===== src/rtl/c7bbiu_axi_rd_engine.sv =====
// rtl/c7bbiu_axi_rd_engine.sv - AXI read-channel engine, one outstanding burst per source
//
// Purpose:
//   Sits between the read arbiter and the external AXI AR/R channels. Requests are
//   captured into a stable AR holding register. Each source may have one burst in
//   flight. Returned beats are counted against the issued len and are routed back
//   to their source through registered outputs. Completion and error status are
//   reported per source.
//
// Ports:
//   clk, resetn             clock, synchronous active-low reset
//   req_*                   request handshake from the arbiter (val/ready, src, addr, len, size, burst)
//   ext_biu_ar_ready        AR channel ready from the fabric
//   biu_ext_ar_*            registered AR channel (valid, id=source, addr, len, size, burst)
//   biu_ext_r_ready         R channel ready, always 1
//   ext_biu_r_*             R channel from the fabric (valid, id, data, last, resp)
//   rd_data, rd_data_val    registered beat data and its one-hot per-source valid
//   rd_data_last            registered beat is the one that ends the burst
//   rd_done, rd_err         per-source completion pulse and its error qualifier
//   rd_unexp_id             pulse when a beat arrived for an idle or unknown id
//   rd_outst_cnt            number of sources with a burst in flight

module c7bbiu_axi_rd_engine #(
   parameter int ADDR_W  = 32,
   parameter int DATA_W  = 32,
   parameter int ID_W    = 4,
   parameter int NUM_SRC = 2,
   parameter int SRC_W   = 1
) (
   input  logic                clk,
   input  logic                resetn,
   input  logic                req_val,
   output logic                req_ready,
   input  logic [SRC_W-1:0]    req_src,
   input  logic [ADDR_W-1:0]   req_addr,
   input  logic [7:0]          req_len,
   input  logic [2:0]          req_size,
   input  logic [1:0]          req_burst,
   input  logic                ext_biu_ar_ready,
   output logic                biu_ext_ar_valid,
   output logic [ID_W-1:0]     biu_ext_ar_id,
   output logic [ADDR_W-1:0]   biu_ext_ar_addr,
   output logic [7:0]          biu_ext_ar_len,
   output logic [2:0]          biu_ext_ar_size,
   output logic [1:0]          biu_ext_ar_burst,
   output logic                biu_ext_r_ready,
   input  logic                ext_biu_r_valid,
   input  logic [ID_W-1:0]     ext_biu_r_id,
   input  logic [DATA_W-1:0]   ext_biu_r_data,
   input  logic                ext_biu_r_last,
   input  logic [1:0]          ext_biu_r_resp,
   output logic [DATA_W-1:0]   rd_data,
   output logic [NUM_SRC-1:0]  rd_data_val,
   output logic                rd_data_last,
   output logic [NUM_SRC-1:0]  rd_done,
   output logic [NUM_SRC-1:0]  rd_err,
   output logic                rd_unexp_id,
   output logic [SRC_W:0]      rd_outst_cnt
);

   // AR holding register
   logic                r_ar_valid;
   logic [SRC_W-1:0]    r_ar_src;
   logic [ADDR_W-1:0]   r_ar_addr;
   logic [7:0]          r_ar_len;
   logic [2:0]          r_ar_size;
   logic [1:0]          r_ar_burst;

   // Per-source burst tracking
   logic [NUM_SRC-1:0]  r_src_busy;
   logic [7:0]          r_src_len  [NUM_SRC];
   logic [7:0]          r_beat_cnt [NUM_SRC];
   logic [NUM_SRC-1:0]  r_err_acc;

   // Registered return path
   logic [DATA_W-1:0]   r_rd_data;
   logic [NUM_SRC-1:0]  r_rd_data_val;
   logic                r_rd_data_last;
   logic [NUM_SRC-1:0]  r_rd_done;
   logic [NUM_SRC-1:0]  r_rd_err;
   logic                r_rd_unexp_id;
   logic [SRC_W:0]      r_outst_cnt;

   logic                w_req_busy;
   logic                w_req_src_ok;
   logic                w_accept;
   logic [NUM_SRC-1:0]  w_hit;
   logic [NUM_SRC-1:0]  w_cnt_eq;
   logic [NUM_SRC-1:0]  w_final;
   logic [NUM_SRC-1:0]  w_err_now;
   logic                w_unexp;
   logic                w_resp_err;
   logic                w_any_final;
   logic [SRC_W:0]      w_outst_nxt;

   // Busy lookup for the requesting source; an index beyond NUM_SRC is never accepted
   always_comb begin
      w_req_busy   = 1'b0;
      w_req_src_ok = 1'b0;
      for (int i = 0; i < NUM_SRC; i++) begin
         if (req_src == SRC_W'(i)) begin
            w_req_busy   = r_src_busy[i];
            w_req_src_ok = 1'b1;
         end
      end
   end

   assign req_ready = (~r_ar_valid | ext_biu_ar_ready) & ~w_req_busy & w_req_src_ok & resetn;
   assign w_accept  = req_val & req_ready;

   assign w_resp_err = (ext_biu_r_resp != 2'b00);

   // A burst ends on the counted final beat or an early r_last, whichever comes first
   always_comb begin
      w_hit     = '0;
      w_cnt_eq  = '0;
      w_final   = '0;
      w_err_now = '0;
      for (int i = 0; i < NUM_SRC; i++) begin
         w_hit[i]     = ext_biu_r_valid & (ext_biu_r_id == ID_W'(i)) & r_src_busy[i];
         w_cnt_eq[i]  = (r_beat_cnt[i] == r_src_len[i]);
         w_final[i]   = w_hit[i] & (w_cnt_eq[i] | ext_biu_r_last);
         w_err_now[i] = r_err_acc[i] | w_resp_err | (ext_biu_r_last != w_cnt_eq[i]);
      end
   end

   assign w_unexp     = ext_biu_r_valid & ~(|w_hit);
   assign w_any_final = |w_final;

   // Accept and completion in the same cycle cancel out
   always_comb begin
      w_outst_nxt = r_outst_cnt;
      if (w_accept && !w_any_final) begin
         if (r_outst_cnt < (SRC_W+1)'(NUM_SRC)) begin
            w_outst_nxt = r_outst_cnt + 1'b1;
         end
      end else if (!w_accept && w_any_final) begin
         if (r_outst_cnt != '0) begin
            w_outst_nxt = r_outst_cnt - 1'b1;
         end
      end
   end

   always_ff @(posedge clk) begin
      if (!resetn) begin
         r_ar_valid     <= 1'b0;
         r_ar_src       <= '0;
         r_ar_addr      <= '0;
         r_ar_len       <= '0;
         r_ar_size      <= '0;
         r_ar_burst     <= '0;
         r_src_busy     <= '0;
         r_err_acc      <= '0;
         for (int i = 0; i < NUM_SRC; i++) begin
            r_src_len[i]  <= '0;
            r_beat_cnt[i] <= '0;
         end
         r_rd_data      <= '0;
         r_rd_data_val  <= '0;
         r_rd_data_last <= 1'b0;
         r_rd_done      <= '0;
         r_rd_err       <= '0;
         r_rd_unexp_id  <= 1'b0;
         r_outst_cnt    <= '0;
      end else begin
         // A new accept keeps valid high so back-to-back requests issue without a bubble
         if (w_accept) begin
            r_ar_valid <= 1'b1;
            r_ar_src   <= req_src;
            r_ar_addr  <= req_addr;
            r_ar_len   <= req_len;
            r_ar_size  <= req_size;
            r_ar_burst <= req_burst;
         end else if (ext_biu_ar_ready) begin
            r_ar_valid <= 1'b0;
         end

         // Accept and beat for the same source cannot coincide: accept requires ~busy
         for (int i = 0; i < NUM_SRC; i++) begin
            if (w_accept && (req_src == SRC_W'(i))) begin
               r_src_busy[i] <= 1'b1;
               r_src_len[i]  <= req_len;
               r_beat_cnt[i] <= '0;
               r_err_acc[i]  <= 1'b0;
            end else if (w_hit[i]) begin
               r_beat_cnt[i] <= r_beat_cnt[i] + 8'd1;
               r_err_acc[i]  <= r_err_acc[i] | w_resp_err;
               if (w_final[i]) begin
                  r_src_busy[i] <= 1'b0;
               end
            end
         end

         if (|w_hit) begin
            r_rd_data <= ext_biu_r_data;
         end
         r_rd_data_val  <= w_hit;
         r_rd_data_last <= w_any_final;
         r_rd_done      <= w_final;
         r_rd_err       <= w_final & w_err_now;
         r_rd_unexp_id  <= w_unexp;
         r_outst_cnt    <= w_outst_nxt;
      end
   end

   assign biu_ext_ar_valid = r_ar_valid;
   assign biu_ext_ar_id    = ID_W'(r_ar_src);
   assign biu_ext_ar_addr  = r_ar_addr;
   assign biu_ext_ar_len   = r_ar_len;
   assign biu_ext_ar_size  = r_ar_size;
   assign biu_ext_ar_burst = r_ar_burst;
   assign biu_ext_r_ready  = 1'b1;

   assign rd_data      = r_rd_data;
   assign rd_data_val  = r_rd_data_val;
   assign rd_data_last = r_rd_data_last;
   assign rd_done      = r_rd_done;
   assign rd_err       = r_rd_err;
   assign rd_unexp_id  = r_rd_unexp_id;
   assign rd_outst_cnt = r_outst_cnt;

endmodule

===== config.mk =====
export PLATFORM = asap7
export DESIGN_NAME = c7bbiu_axi_rd_engine
export DESIGN_NICKNAME = d
export VERILOG_FILES = /design/src/rtl/c7bbiu_axi_rd_engine.sv
export SDC_FILE = /design/constraint.sdc
export NUM_CORES = 1
export LEC_CHECK = 0
export ABC_AREA = 0
export BUFFER_PORTS_ARGS = -buffer_cell BUFx2_ASAP7_75t_R
export CORE_MARGIN = 1
export CORE_UTILIZATION = 52
export CORNER = BC
export CTS_CLUSTER_SIZE = 12
export DETAILED_ROUTE_END_ITERATION = 8
export PLACE_DENSITY = 0.86
export SYNTH_ARGS = -nofsm -noshare
export SYNTH_HDL_FRONTEND = slang
export SYNTH_SLANG_ARGS = --single-unit
export TNS_END_PERCENT = 30

===== constraint.sdc =====
# times in ps, capacitances in fF
create_clock -name clk -period 270 [get_ports clk]
set_clock_uncertainty 15 [all_clocks]
set_input_delay 27 -clock clk [delete_from_list [all_inputs] [get_ports clk]]
set_output_delay 27 -clock clk [all_outputs]
set_load 5 [all_outputs]

---- Yosys cells after proc, flatten, opt, wreduce, memory -nomap -nowiden ----
Memories as Yosys holds them, arrays and structs flattened.
Index checks and enable logic that the tools add are counted.
word-level totals
  memories kept ........................... 2
  output and inout bits ................... 94
  input bits .............................. 90
  bits in registers ....................... 93
  logic and storage cells ................. 116
  memory bits (writable) .................. 32
memories
  name        depth  width  rd ports  clocked after Yosys merged registers in  wr ports  line  source
  r_beat_cnt  2      8      2         0                                        2         72    logic [7:0] r_beat_cnt [NUM_SRC];
  r_src_len   2      8      2         0                                        2         71    logic [7:0] r_src_len [NUM_SRC];
cells by class
  eq/ne operators ......................... 6
  multiplexer cells ....................... 34
  reduce and logical (&&, ||, !) cells .... 23
  $add $sub $neg .......................... 4
  bitwise gates (word level) .............. 29
  order comparisons ....................... 1
operators with widths
  kind                 number
  $mux 8               6
  $mux 1               24
  $reduce_bool 2->1    9
  $add 8x1->8 const B  2
  $eq 8x8->1           2
  $or 1x1->1           13
  $and 1x1->1          10
  $mux 2               4
  $reduce_or 2->1      4
  $not 1->1            5
  $eq 4x1->1 const B   1
  $logic_and 1x1->1    4
  $logic_not 4->1      1
  $reduce_and 2->1     2
  $reduce_and 3->1     1
  $add 2x1->2 const B  1
  $and 2x2->2          1
  $logic_not 1->1      2
  $lt 2x2->1 const B   1
  $ne 1x1->1           2
  $ne 2x1->1 const B   1
  $sub 2x1->2 const B  1

---- Logic depth before layout (Yosys ltp) ----
  depth in word-level cells ............... 11
  depth in mapped cells ................... 7
  mapped depth without buffers ............ 7

---- Worst setup path before layout ----
Ideal clock, no wire load.
  path type ............................... input to register
  from .................................... in ext_biu_r_id[2]
  to ...................................... mem r_beat_cnt[0][7]
  setup slack ............................. 43.6 ps
  cell stages on the path ................. 6
  required time ........................... 240.1 ps
  arrival time ............................ 196.5 ps
  path through ............................ OR2x2 -> OR5x1 -> OR5x1 -> OR4x1 -> XOR2x2 -> AND2x4
RTL lines
  item             line  source
  start, declared  48    input logic [ID_W-1:0] ext_biu_r_id,
  end, declared    72

---- Final worst setup path ----
  from .................................... reg r_src_busy[1]
  to ...................................... reg r_rd_data[24] (netlist: rd_data[24])
on the way
  longest elaborated chain between the ends .. 2
RTL lines
  item                             line  source
  start, declared                  70    logic [NUM_SRC-1:0] r_src_busy;
  start signal, assigned           152   r_src_busy <= '0;
  start signal, assigned by index  181   r_src_busy[i] <= 1'b1;
  start signal, assigned by index  189   r_src_busy[i] <= 1'b0;
  $and 1x1->1                      120   w_hit[i] = ext_biu_r_valid & (ext_biu_r_id == ID_W'(i)) & r_src_busy[i];
  $reduce_or 2->1                  194   if (|w_hit) begin
  end signal, assigned             195   r_rd_data <= ext_biu_r_data;
  end, declared                    76    logic [DATA_W-1:0] r_rd_data;
Every way passes these cells.
A chain may end at the register's enable or synchronous reset.

==> impl_metrics.prom <==
# TYPE chip_impl_metric gauge
chip_impl_metric{name="first_iter_violations",unit=""} 157
chip_impl_metric{name="m2_layer_wirelength_in_the_final_routing",unit="um"} 644
chip_impl_metric{name="worst_slew_pin_slew",unit="ps"} 122
chip_impl_metric{name="via_count_of_the_first_global_routing_pass",unit=""} 6712
chip_impl_metric{name="yosys_warnings",unit=""} 1
chip_impl_metric{name="finalSetupViolCount",unit=""} 0
chip_impl_metric{name="starting_density_of_the_core",unit=""} 0.532
chip_impl_metric{name="layout-area-overhead-vs-synth",unit="%"} 46.8
chip_impl_metric{name="worstPathArrival",unit="ps"} 286
chip_impl_metric{name="p_seq_frac",unit=""} 0.405
chip_impl_metric{name="wl",unit="mm"} 2.14
chip_impl_metric{name="place_area",unit="um^2"} 89.8
chip_impl_info{name="cp_cell_sequence",value="INVx1, AND5x1, NOR2x1, BUFx3, OA211x2, BUFx2"} 1
chip_impl_metric{name="grt_use_total",unit=""} 0.124
chip_impl_metric{name="dr_wl_m3",unit="mm"} 1.09
chip_impl_metric{name="clock_power_share",unit=""} 0.442
chip_impl_metric{name="final.hold.worst_slack",unit="ps"} 3.96
chip_impl_metric{name="n_antenna_cell",unit=""} 0
chip_impl_metric{name="floorplan.core_area",unit="um^2"} 143
chip_impl_metric{name="cts_buffers",unit=""} 17
chip_impl_info{name="highest-signal-layer",value="M5"} 1
chip_impl_metric{name="final_core_utilization",unit=""} 0.781
chip_impl_metric{name="ys_types",unit=""} 31
chip_impl_info{name="critical_path_launch_point_type",value="flop"} 1
chip_impl_metric{name="clock_pin_slew_on_the_worst_setup_and_hold_paths",unit="ps"} 10
chip_impl_info{name="synth_area_leader_cell",value="DFFHQNx1_ASAP7_75t_R"} 1
chip_impl_metric{name="crit_required",unit="ps"} 310
chip_impl_info{name="critical_path_capture_point_type",value="flop"} 1
chip_impl_metric{name="power.combinational.fraction",unit=""} 0.153
chip_impl_metric{name="cts_max_path_buffers",unit=""} 2
chip_impl_metric{name="p_switching",unit="uW"} 433
chip_impl_metric{name="finalInstanceArea",unit="um^2"} 112
chip_impl_metric{name="hold_viol",unit=""} 0
chip_impl_metric{name="crit_fanout",unit=""} 33
chip_impl_metric{name="fin_tns_setup",unit="ps"} 0
chip_impl_metric{name="drc_errors_left",unit=""} 0
chip_impl_metric{name="powerDensity",unit="nW/um^2"} 16800
chip_impl_metric{name="synthesis.area_per_instance",unit="um^2"} 0.130
chip_impl_metric{name="worst_path_largest_cell_delay",unit="ps"} 58
chip_impl_metric{name="power_switching_share",unit=""} 0.231
chip_impl_metric{name="yosysSeqAreaShare",unit=""} 0.479
chip_impl_metric{name="clock-sinks",unit=""} 125
chip_impl_info{name="setup_repair_after_global_routing_missed_its_margin",value="no"} 1
chip_impl_metric{name="m4WireLength",unit="um"} 260
chip_impl_metric{name="via_count",unit=""} 7181
chip_impl_metric{name="slew_viol_final",unit=""} 0
chip_impl_metric{name="setup_ws",unit="ps"} 24.3
chip_impl_info{name="clockRootBuffer",value="BUFx4_ASAP7_75t_R"} 1
chip_impl_metric{name="gp_congestion",unit=""} 0.580
chip_impl_metric{name="fin_crit",unit="ps"} 246
chip_impl_metric{name="grt_pass1_wl",unit="mm"} 3.15
chip_impl_metric{name="routedWlPerCell",unit="um"} 1.98
chip_impl_metric{name="mapped_area",unit="um^2"} 76.1
chip_impl_metric{name="max_cap_violations",unit=""} 0
chip_impl_info{name="worstHoldPathType",value="primary input to flop"} 1
chip_impl_metric{name="ys_seq_elements",unit=""} 125
chip_impl_metric{name="count_of_nets_left_with_antenna_violations_after_detail_routing",unit=""} 0
chip_impl_metric{name="grt_start_max_net_pins",unit=""} 88
chip_impl_metric{name="detail_route.first_pass.iterations",unit=""} 4
chip_impl_info{name="path_class",value="flop to flop"} 1
chip_impl_metric{name="rows",unit=""} 44
chip_impl_metric{name="vdd.ir_drop.worst",unit="uV"} 6170
chip_impl_metric{name="int_pwr",unit="mW"} 1.44
chip_impl_metric{name="final_layout_size_suffix_gt1_frac",unit=""} 0.622
chip_impl_metric{name="achievable-frequency",unit="GHz"} 4.07
chip_impl_metric{name="syn-instance-count",unit=""} 586
chip_impl_metric{name="buffers_added_on_ports",unit=""} 179
chip_impl_metric{name="layout.filler_cells",unit=""} 497
chip_impl_metric{name="h_tree_lvl_count",unit=""} 4
chip_impl_metric{name="drt-vias-per-instance",unit=""} 6.65
chip_impl_metric{name="chipHeight",unit="um"} 14.1
chip_impl_metric{name="globalRouteOverflowTotal",unit=""} 0
chip_impl_metric{name="p_leak",unit="nW"} 77.9
chip_impl_metric{name="die_w",unit="um"} 14.1
chip_impl_info{name="run_status",value="finished clean"} 1
chip_impl_info{name="cts_tree",value="built"} 1
chip_impl_metric{name="post-route-period-util",unit=""} 0.910
chip_impl_metric{name="placement.setup.worst_slack",unit="ps"} 33.6
chip_impl_info{name="yosys-top-cells-area",value="DFFHQNx1_ASAP7_75t_R (48%), OA211x2_ASAP7_75t_R (12%), INVx1_ASAP7_75t_R (6.7%), OR2x2_ASAP7_75t_R (6.1%), OR3x1_ASAP7_75t_R (4.4%)"} 1
chip_impl_metric{name="finalNetCount",unit=""} 1070
chip_impl_metric{name="floorplan.die_area",unit="um^2"} 199
chip_impl_metric{name="io_pins",unit=""} 184
chip_impl_info{name="cpMaxStageDelayCell",value="AND5x1_ASAP7_75t_R"} 1
chip_impl_metric{name="synth_top_area_share",unit=""} 0.479
chip_impl_metric{name="worstSkewPairLatency",unit="ps"} 61
chip_impl_metric{name="place_hpwl",unit="mm"} 1.20
chip_impl_metric{name="timing.slew.headroom",unit=""} 0.618
[worst max-delay path, delay by kind of cell (launching register included)]
kind | cells | cell delay [ps]
buffers and inverters | 3 | 54
and+or+nand+nor | 2 | 73
DFF | 1 | 46
AOI/OAI and AO/OA | 1 | 36
[stage by stage]
step	instances	total power, mW
CTS	1027	1.85
detailed placement	824	0.996
global placement	824	0.993
global route	1080	1.91
finish	1080	1.87
floorplan	588	0.931
[final cells by class]
type                       count  area (um^2)  share of cell area
clock buffer                  29         5.38              0.0481
sequential                   125         36.5               0.326
tap                           88         2.57              0.0230
inverter                     117         5.12              0.0458
clock inverter                 2        0.146             0.00130
multi-input combinational    302         31.6               0.282
timing repair buffer         413         30.4               0.272
tie                            4        0.175             0.00157
[state kept, by name, indices dropped and copies added (netlist names)]
name,count
biu_ext_ar_addr,32
rd_data,32
r_beat_cnt,16
r_src_len,16
biu_ext_ar_len,8
biu_ext_ar_size,3
biu_ext_ar_burst,2
r_err_acc,2
r_src_busy,2
rd_data_val,2
rd_done,2
rd_err,2
rd_outst_cnt,2
biu_ext_ar_valid,1
r_ar_src,1
rd_data_last,1
rd_unexp_id,1
[per-layer routing]
| metal | up-vias | GRT usage |
|---|---|---|
| M7 | - | 0 |
| M6 | 0 | 0 |
| M5 | 0 | 0.0496 |
| M4 | 157 | 0.0421 |
| M3 | 647 | 0.268 |
| M2 | 3674 | 0.243 |
| M1 | 2703 | - |
[synth_stat cells (all sizes together)]
library cell / n
OAI22: 1
OR2: 53
AO22: 8
AO21: 17
OR3: 38
XOR2: 3
NOR3: 1
AOI22: 1
DFFHQN: 125
TIEHI: 1
AND4: 6
OA211: 77
OR5: 2
XNOR2: 16
AO221: 1
BUF: 40
OAI21: 6
TIELO: 1
AND5: 3
AND2: 10
OR4: 1
NAND3: 1
INV: 117
NAND2: 11
AND3: 16
OA21: 14
AOI21: 2
NOR2: 11
AO32: 3
[cell families (layout without fill, tap and decap cells)]
logic type | after synthesis | after routing | share of synthesized area
xor gates and xnor gates | 19 | 19 | 0.0400
DFF | 125 | 125 | 0.479
and+or+nand+nor | 153 | 153 | 0.182
other | 2 | 4 | 0.00115
AOI/OAI and AO/OA | 130 | 130 | 0.193
buffers and inverters | 157 | 561 | 0.106
[placed cells by master (no fill, tap or decap)]
master / n
AO22x1_ASAP7_75t_R: 8
BUFx6f_ASAP7_75t_R: 2
OA211x2_ASAP7_75t_R: 77
OR5x1_ASAP7_75t_R: 2
INVx3_ASAP7_75t_R: 2
AO32x1_ASAP7_75t_R: 3
NOR2x1_ASAP7_75t_R: 11
OR3x1_ASAP7_75t_R: 38
DFFHQNx1_ASAP7_75t_R: 125
BUFx10_ASAP7_75t_R: 16
AO221x1_ASAP7_75t_R: 1
OR4x1_ASAP7_75t_R: 1
XNOR2x2_ASAP7_75t_R: 16
OAI21x1_ASAP7_75t_R: 6
OA21x2_ASAP7_75t_R: 14
BUFx3_ASAP7_75t_R: 7
BUFx4_ASAP7_75t_R: 1
INVx1_ASAP7_75t_R: 117
OR2x2_ASAP7_75t_R: 53
BUFx24_ASAP7_75t_R: 1
AND3x1_ASAP7_75t_R: 16
AOI22x1_ASAP7_75t_R: 1
AND2x2_ASAP7_75t_R: 9
AND5x1_ASAP7_75t_R: 3
BUFx12_ASAP7_75t_R: 4
AND4x1_ASAP7_75t_R: 6
BUFx4f_ASAP7_75t_R: 3
AO21x1_ASAP7_75t_R: 17
NOR3x1_ASAP7_75t_R: 1
AOI21x1_ASAP7_75t_R: 2
BUFx2_ASAP7_75t_R: 408
TIELOx1_ASAP7_75t_R: 3
NAND2x1_ASAP7_75t_R: 11
NAND3x1_ASAP7_75t_R: 1
AND2x4_ASAP7_75t_R: 1
XOR2x2_ASAP7_75t_R: 3
TIEHIx1_ASAP7_75t_R: 1
OAI22x1_ASAP7_75t_R: 1
[path summary, 6_finish.rpt]
kind | from | endpoint | slack [ps] | cells past startpoint
min reg2reg | r_ar_src$_SDFFE_PN0P_ | r_ar_src$_SDFFE_PN0P_ | 33 | 2
max | r_src_busy[1]$_SDFFE_PN0P_ | rd_data[24]$_SDFFE_PN0P_ | 24 | 6
min | req_len[7] | biu_ext_ar_len[7]$_SDFFE_PN0P_ | 4 | 4
max reg2reg | r_src_busy[1]$_SDFFE_PN0P_ | rd_data[24]$_SDFFE_PN0P_ | 24 | 6
[power by group through the flow]
stage                     registers [mW]  clock network [mW]  logic, mW
after floorplan                    0.776                   0      0.155
after global placement             0.777                   0      0.216
after detailed placement           0.778                   0      0.218
after CTS                          0.758               0.828      0.264
after global routing               0.759               0.853      0.296
final                              0.758               0.828      0.287
[what timing repair did]
| action | in CTS | in global routing |
|---|---|---|
| endpoints found under the hold margin | 110 | 32 |
| gates resized for setup | 0 | 0 |
| setup endpoints to repair | 0 | 0 |
| hold buffers | 172 | 53 |
| setup buffers | 0 | 0 |
No activity file was read; power rests on OpenSTA's default activity.
